===== src/rtl/rfdc_adc_integrator.sv =====
// rfdc_adc_integrator: offset-corrected, timestamp-windowed integration of a 16-lane ADC stream.
// Three-stage datapath (lane diff, adder tree, saturating accumulate) driven by a window FSM.
module rfdc_adc_integrator #(
  parameter int LANES    = 16,
  parameter int SAMPLE_W = 16,
  parameter int ACC_W    = 48
) (
  input  logic                      clk,
  input  logic                      resetn,
  input  logic [LANES*SAMPLE_W-1:0] s_axis_data_tdata,
  input  logic                      s_axis_data_tvalid,
  output logic                      s_axis_data_tready,
  input  logic [63:0]               timestamp,
  input  logic [63:0]               start_time,
  input  logic [31:0]               window_len,
  input  logic [15:0]               amp_offset,
  input  logic                      arm,
  output logic                      busy,
  output logic                      err_late,
  output logic [63:0]               res_tdata,
  output logic [1:0]                res_tuser,
  output logic                      res_tvalid,
  input  logic                      res_tready
);
  localparam int D_W   = SAMPLE_W + 1;
  localparam int SUM_W = D_W + $clog2(LANES);

  typedef enum logic [2:0] {IDLE, ARMED, ACCUM, DRAIN, OUTPUT} state_t;

  state_t                    state, nxt;
  logic [63:0]               start_q;
  logic [31:0]               wl_q, cnt;
  logic signed [SAMPLE_W-1:0] off_q;
  logic                      dcnt, sat, drop, tready_q;
  logic signed [D_W-1:0]     s1 [LANES];
  logic signed [D_W-1:0]     d1 [LANES];
  logic signed [SUM_W-1:0]   s2, sum;
  logic signed [ACC_W-1:0]   acc, acc_nxt;
  logic signed [ACC_W:0]     acc_sum;
  logic                      arm_ok, counting, ovf;

  assign arm_ok   = (state == IDLE) && arm;
  assign counting = ((state == ARMED) && (timestamp == start_q)) || (state == ACCUM);

  always_comb begin
    nxt = state;
    case (state)
      IDLE:    nxt = (arm && start_time > timestamp) ? ARMED : IDLE;
      ARMED:   nxt = (timestamp == start_q) ? ((wl_q == 32'd1) ? DRAIN : ACCUM) : ARMED;
      ACCUM:   nxt = (cnt + 32'd1 == wl_q) ? DRAIN : ACCUM;
      DRAIN:   nxt = dcnt ? OUTPUT : DRAIN;
      OUTPUT:  nxt = res_tready ? IDLE : OUTPUT;
      default: nxt = IDLE;
    endcase
  end

  // Beats outside the window and invalid beats in it both enter the pipe as zero.
  always_comb begin
    for (int i = 0; i < LANES; i++)
      d1[i] = (counting && s_axis_data_tvalid)
            ? D_W'($signed(s_axis_data_tdata[SAMPLE_W*i +: SAMPLE_W])) - D_W'(off_q) : '0;
    sum = '0;
    for (int i = 0; i < LANES; i++)
      sum = sum + SUM_W'(s1[i]);
    acc_sum = (ACC_W+1)'(acc) + (ACC_W+1)'(s2);
    ovf     = acc_sum[ACC_W] ^ acc_sum[ACC_W-1];
    acc_nxt = ovf ? {acc_sum[ACC_W], {(ACC_W-1){~acc_sum[ACC_W]}}} : acc_sum[ACC_W-1:0];
  end

  always_ff @(posedge clk or negedge resetn) begin
    if (!resetn) begin
      state    <= IDLE;
      start_q  <= '0;
      wl_q     <= 32'd1;
      off_q    <= '0;
      cnt      <= '0;
      dcnt     <= 1'b0;
      s2       <= '0;
      acc      <= '0;
      sat      <= 1'b0;
      drop     <= 1'b0;
      err_late <= 1'b0;
      tready_q <= 1'b0;
      for (int i = 0; i < LANES; i++) s1[i] <= '0;
    end else begin
      state    <= nxt;
      tready_q <= 1'b1;
      s1       <= d1;
      s2       <= sum;
      dcnt     <= (state == DRAIN) ? ~dcnt : 1'b0;
      cnt      <= (state == ARMED) ? 32'd1 : (state == ACCUM) ? cnt + 32'd1 : cnt;
      if (arm_ok) begin
        start_q  <= start_time;
        wl_q     <= (window_len == 32'd0) ? 32'd1 : window_len;
        off_q    <= amp_offset;
        acc      <= '0;
        sat      <= 1'b0;
        drop     <= 1'b0;
        err_late <= start_time <= timestamp;
      end else begin
        if (state == ACCUM || state == DRAIN) begin
          acc <= acc_nxt;
          sat <= sat | ovf;
        end
        if (counting && !s_axis_data_tvalid) drop <= 1'b1;
      end
    end
  end

  assign s_axis_data_tready = tready_q;
  assign busy               = state != IDLE;
  assign res_tvalid         = state == OUTPUT;
  assign res_tdata          = 64'(acc);
  assign res_tuser          = {drop, sat};
endmodule


===== config.mk =====
export PLATFORM = ihp-sg13g2
export DESIGN_NAME = rfdc_adc_integrator
export DESIGN_NICKNAME = d
export VERILOG_FILES = /design/src/rtl/rfdc_adc_integrator.sv
export SDC_FILE = /design/constraint.sdc
export NUM_CORES = 2
export LEC_CHECK = 0
export ABC_AREA = 1
export BUFFER_PORTS_ARGS = -buffer_cell sg13g2_buf_2
export CAP_MARGIN = 20
export CORE_MARGIN = 24
export CORE_UTILIZATION = 55
export CTS_CLUSTER_DIAMETER = 30
export DETAILED_ROUTE_END_ITERATION = 7
export GPL_TIMING_DRIVEN = 0
export PLACE_DENSITY = 0.77
export SYNTH_ARGS = -nofsm -noshare
export SYNTH_HDL_FRONTEND = slang
export SYNTH_SLANG_ARGS = --single-unit

===== constraint.sdc =====
create_clock -name clk -period 5.6 [get_ports clk]
set_input_delay 0 -clock clk [delete_from_list [all_inputs] [get_ports clk]]
set_output_delay 0 -clock clk [all_outputs]
set_load 0.005 [all_outputs]

## Word level (Yosys, flattened, before mapping)

Cells that the tools add are included.

| operators by class | value |
|---|---|
| $add $sub $neg | 33 |
| order comparisons | 2 |
| eq/ne operators | 7 |
| muxes and demuxes | 34 |
| bitwise logic cells | 4 |
| reductions and logical operators | 14 |

Operators by type and width:

| operator | count |
|---|---|
| 17-bit 2-to-1 mux | 16 |
| 16-bit by 16-bit subtractor with 17-bit output | 16 |
| 21-bit by 17-bit adder with 21-bit output | 11 |
| 48-bit 2-to-1 mux | 3 |
| 32-bit 2-to-1 mux | 3 |
| 64-bit equality test | 1 |
| 64-bit > comparator | 1 |
| 64-bit <= comparator | 1 |
| 48-bit by 21-bit adder with 49-bit output | 1 |
| 32-bit by 1-bit adder with 32-bit output (second input constant) | 1 |
| 32-bit by 1-bit equality test with 1-bit output (second input constant) | 1 |
| 32-bit equality test | 1 |
| 32-bit logical NOT | 1 |
| 20-bit by 17-bit adder with 21-bit output | 1 |
| 19-bit by 17-bit adder with 20-bit output | 1 |
| 18-bit by 17-bit adder with 19-bit output | 1 |
| 17-bit by 17-bit adder with 18-bit output | 1 |
| 3-bit one-hot mux with 5 select lines | 1 |
| 1-bit 2-to-1 mux | 8 |
| 3-bit by 2-bit equality test with 1-bit output (second input constant) | 2 |
| 3-bit 2-to-1 mux | 2 |
| 2-bit nonzero test | 3 |
| 1-bit logical AND | 5 |
| 3-bit by 1-bit equality test with 1-bit output (second input constant) | 1 |
| 9 further kinds | 11 |

| storage, ports and cells | value |
|---|---|
| register bits | 493 |
| input bits | 437 |

## Logic depth before layout (Yosys ltp)

| depth | value |
|---|---|
| word-level depth | 15 |
| depth in mapped cells | 55 |
| gate-level depth less buffers | 54 |

## Least setup slack after synthesis

No wires, ideal clock.

| timing path | value |
|---|---|
| path kind | register to register |
| from | register cnt[0] |
| to | register state[0] |
| library setup time | 0.119 ns |
| arrival | 3.219 ns |
| required time | 5.481 ns |
| setup slack | 2.262 ns |
| cell stages (with the launch flop) | 56 |
| path buffers | 1 |
| clock period less this slack | 3.338 ns |
| cell sequence | dfrbpq_1 > buf_8 > inv_8 > nor3_2 > inv_2 > nor2_2 > inv_2 > nor2_2 > inv_2 > nor2_2 > inv_2 > nor2_2 > inv_2 > nor2_2 > inv_2 > nor2_2 > inv_2 > nor2_2 > [20 not listed] > inv_2 > nor2_2 > inv_2 > nor2_2 > inv_2 > nor2_2 > and2_2 > nand2_2 > nor2_2 > nand2_2 > nor2_2 > nand2_2 > nor2_2 > nand2_1 > xor2_1 > or2_1 > nand4_1 > nand2_1 |

| between the ends | value |
|---|---|
| cells in the longest elaborated chain, start to end | 4 |

RTL lines:

| item | line | source |
|---|---|---|
| start: declaration | 32 | `logic [31:0] wl_q, cnt;` |
| start signal: assignment | 91 | `cnt <= (state == ARMED) ? 32'd1 : (state == ACCUM) ? cnt + 32'd1 : cnt;` |
| 32-bit by 1-bit adder with 32-bit output | 50 | `ACCUM: nxt = (cnt + 32'd1 == wl_q) ? DRAIN : ACCUM;` |
| 32-bit equality test | 50 |  |
| 1-bit 2-to-1 mux | 50 |  |
| 3-bit one-hot mux with 5 select lines | 47 | `case (state)` |
| net nxt[0] | 30 | `state_t state, nxt;` |
| end signal: assignment | 86 | `state <= nxt;` |
| end: declaration | 30 |  |

The timed path passes the listed nets, and every way through them passes these cells.
A chain may end at the register's enable or synchronous reset.

==> impl_metrics.yaml <==
pwr:
  p_comb_frac: 0.237
  clockPowerShare: 0.445
  p_int_w: 0.0127
  p_leak_nw: 2740
  netSwitchingFraction: 0.268
  p_seq_frac: 0.318
  p_sw_w: 0.00466
  power_density_mw_per_mm2: 187
  ir_drop_uv: 11200
synth:
  synthFlopType: "dfrbpq_1"
  syn_inst: 5261
  synth_comb_area_leader: "simple AND/OR/NAND/NOR gates"
  synth_fp_nets: 5698
  syn_area_mm2: 0.0680
  yosysWarnings: 1
  yosysSeqAreaShare: 0.355
  ys_types: 39
  synthDominantCellAreaShare: 0.355
  synth.avg_cell_area_um2: 12.9
  synth.area.mux_share: 0.0120
  synth_top_area_cell: "dfrbpq_1"
  synth_compound_area_frac: 0.137
  yosys.area_share.xor_xnor: 0.149
  yosys.area_share.simple: 0.275
  ys_seq_elements: 493
  synthTopCellsByArea: "dfrbpq_1, nand2_1, xnor2_1, a21oi_1, xor2_1"
die:
  start_util: 0.557
  die_w_um: 400
  fp.dieH_um: 400
  core_area_mm2: 0.122
  nWellTaps: 0
  io_pins: 507
  row_count: 92
  fp.dieArea_mm2: 0.160
sta:
  fmax_mhz: 225
  finalHoldViolations: 0
  worst_slew_pin_slew_ns: 0.487
  finClkSkew_ns: 0.0151
  timing.final.ws_setup_ns: 1.15
  rsz0062_at_grt: "no"
  drv_fanout: 1
  setup_tns_ns: 0
  drv_slew: 0
  worst_slew_margin_rel: 0.806
  setup_viol: 0
  min_period_ns: 4.45
  finalCritPeriodShare: 0.795
clock_network:
  cts_max_level: 5
  cts_tree: "built"
  root_buffer: "buf_16"
  clockBufferDepth: 4
  cts_setup_buffers: 0
  clkLatencyLatePin_ns: 0.40
  cts_buffers: 200
  cts.clk_slew.worst_paths_ns: 0.02
  cts.sinks: 493
setup_path:
  path_common_cell: "nand2_1"
  crit_buf_inv: 6
  worstReg2RegStart: "off_q[1]"
  crit_required_ns: 5.88
  worst_r2r_path_depth: 29
  crit_path_end_kind: "flop"
  arrival_ns: 4.73
  r2r-end: "s1[135]"
  worst_setup_path_start_kind: "flop"
  crit_type: "flop to flop"
  critical_path.slowest_cell: "dlygate4sd3_1"
  crit_family: "simple AND/OR/NAND/NOR gates"
  regToRegSetupSlack_ns: 1.15
  cp_max_fo: 8
  max_stage_delay_ns: 0.38
place:
  gp_congestion: 0.571
  dp_slack_ns: 1.55
  dp_hpwl_um: 144000
  io_buffer_count: 503
global_route:
  grt_pass1_wl_um: 295000
  overflow: 0
  antenna_found_initial: 5
  grt_util_all_layers: 0.159
  grt_max_degree: 17
  first_global_vias: 39900
final_layout:
  final_nets: 7115
  diodes: 0
  layout-drive-gt1-share: 0.133
  fillerInstances: 4880
  area_delta_synth_final_pct: 36.6
min_path:
  hold_class: "input pin to flop"
  min_from: "s_axis_data_tdata[5]"
  min_to: "s1[261]"
  hold_depth: 5
run:
  cap_violations: 0
detailed_routing:
  metal4WireLength_um: 24700
  drt_pass1_iterations: 5
  postRouteAntennaNets: 0
  vias: 42600
  drc: 0
  drt_iter0_markers: 4035
  via_per_inst: 6.28
  wl_metal2_um: 96500
  wirelength_um: 202000
  wl_metal3_um: 80300
  wire_per_inst_um: 29.8
run_status:
  violations: "fanout limit"
  status: "finished with violations"
how the worst max path moves through the flow:
stage	startpoint	to	slack, ns	cells after the start
after floorplan	cnt[0]	state[0]	2.26	55
after global placement	resetn	s1[75]	-1.02	1
after detailed placement	acc[1]	acc[37]	1.55	40
after CTS	off_q[1]	s1[50]	1.47	29
after global routing	off_q[1]	s1[50]	0.81	29
final	off_q[1]	s1[135]	1.15	29
tightest hold or removal path: cells and delay by family:
kind / cells / cell delay (ns)
compound gates: 2 / 0.18
buf+inv: 2 / 0.15
simple gates: 1 / 0.07
timing repair:
action,in CTS,in global routing
gates resized for setup,0,0
hold endpoints to repair,386,0
hold buffers,504,0
cell families after synthesis:
| family | Yosys count |
|---|---|
| AOI/OAI and AO/OA | 986 |
| muxes | 45 |
| buffers and inverters | 765 |
| xor gates and xnor gates | 700 |
| other | 1 |
| and+or+nand+nor | 2271 |
| DFF | 493 |
layer usage:
| layer | part of all wire | vias to the layer above | GRT usage |
|---|---|---|---|
| Metal5 | 0.0026 | - | 0.000212 |
| Metal3 | 0.40 | 2941 | 0.231 |
| Metal4 | 0.12 | 83 | 0.0314 |
| Metal2 | 0.48 | 19400 | 0.393 |
| Metal1 | - | 20200 | - |
power groups by stage:
stage	logic (W)	clock network (W)	registers, W
floorplan	0.00238	0	0.00547
global placement	0.00317	0	0.00562
detailed placement	0.00340	0	0.00554
CTS	0.00383	0.00768	0.00551
global route	0.00446	0.00791	0.00555
finish	0.00412	0.00773	0.00553
area by class of cell:
type	instances	area, um^2	share of cell area
Timing Repair Buffer	1215	14300	0.154
Clock buffer	230	10100	0.108
Buffer	193	1640	0.0177
Multi-Input combinational cell	4002	39000	0.420
Tie cell	1	7.26	0.0000781
Sequential cell	493	24200	0.260
Clock inverter	79	523	0.00562
Inverter	572	3170	0.0342
metrics by stage:
step                      total power (W)  instances  hold WS [ns]  cell area (um^2)   util
final                              0.0174       6785        0.0502             92900  0.760
after global routing               0.0179       6785        0.0455             92900  0.760
after CTS                          0.0170       6785       0.00639             92900  0.760
after detailed placement          0.00894       5972         0.169             74100  0.606
after global placement            0.00879       5764         0.165             72600  0.594
after floorplan                   0.00786       5261        0.0970             68000      -
state kept, by name, indices dropped and copies added (netlist names):
name,count
s1,272
sat,1
dcnt,1
s_axis_data_tready,1
start_q,64
acc,48
state,3
err_late,1
off_q,16
wl_q,32
s2,21
drop,1
cnt,32
cell usage in the layout (no fill, tap or decap), types with 3 or more instances in the layout:
master,count
nand2_1,845
inv_1,585
a21oi_1,534
buf_2,509
dlygate4sd3_1,504
dfrbpq_1,493
nor2_1,481
xnor2_1,383
buf_1,377
xor2_1,317
o21ai_1,307
buf_16,213
nand2b_1,192
nor3_1,158
nor2b_1,143
nand3_1,95
and2_1,95
a22oi_1,81
inv_2,59
and3_1,59
or2_1,57
a21o_1,57
mux2_1,45
nand2_2,42
nor4_1,32
buf_8,28
nand4_1,27
nor2_2,23
nand3b_1,9
buf_4,7
inv_4,6
nand2b_2,5
or2_2,4
a221oi_1,4
a21oi_2,3
Yosys cell counts, types with 27 or more instances:
cell type and count:
nor2_1 481, dfrbpq_1 493, nor4_1 32, a21oi_1 534, nand2_2 42, nand3_1 95
and3_1 59, nand4_1 27, and2_1 95, nand2_1 845, nor2b_1 143, xnor2_1 383
xor2_1 317, inv_1 547, buf_1 169, a21o_1 57, o21ai_1 307, a22oi_1 81
mux2_1 45, nand2b_1 192, or2_1 57, nor3_1 158
Note: power is estimated with default switching activity, not from simulation.
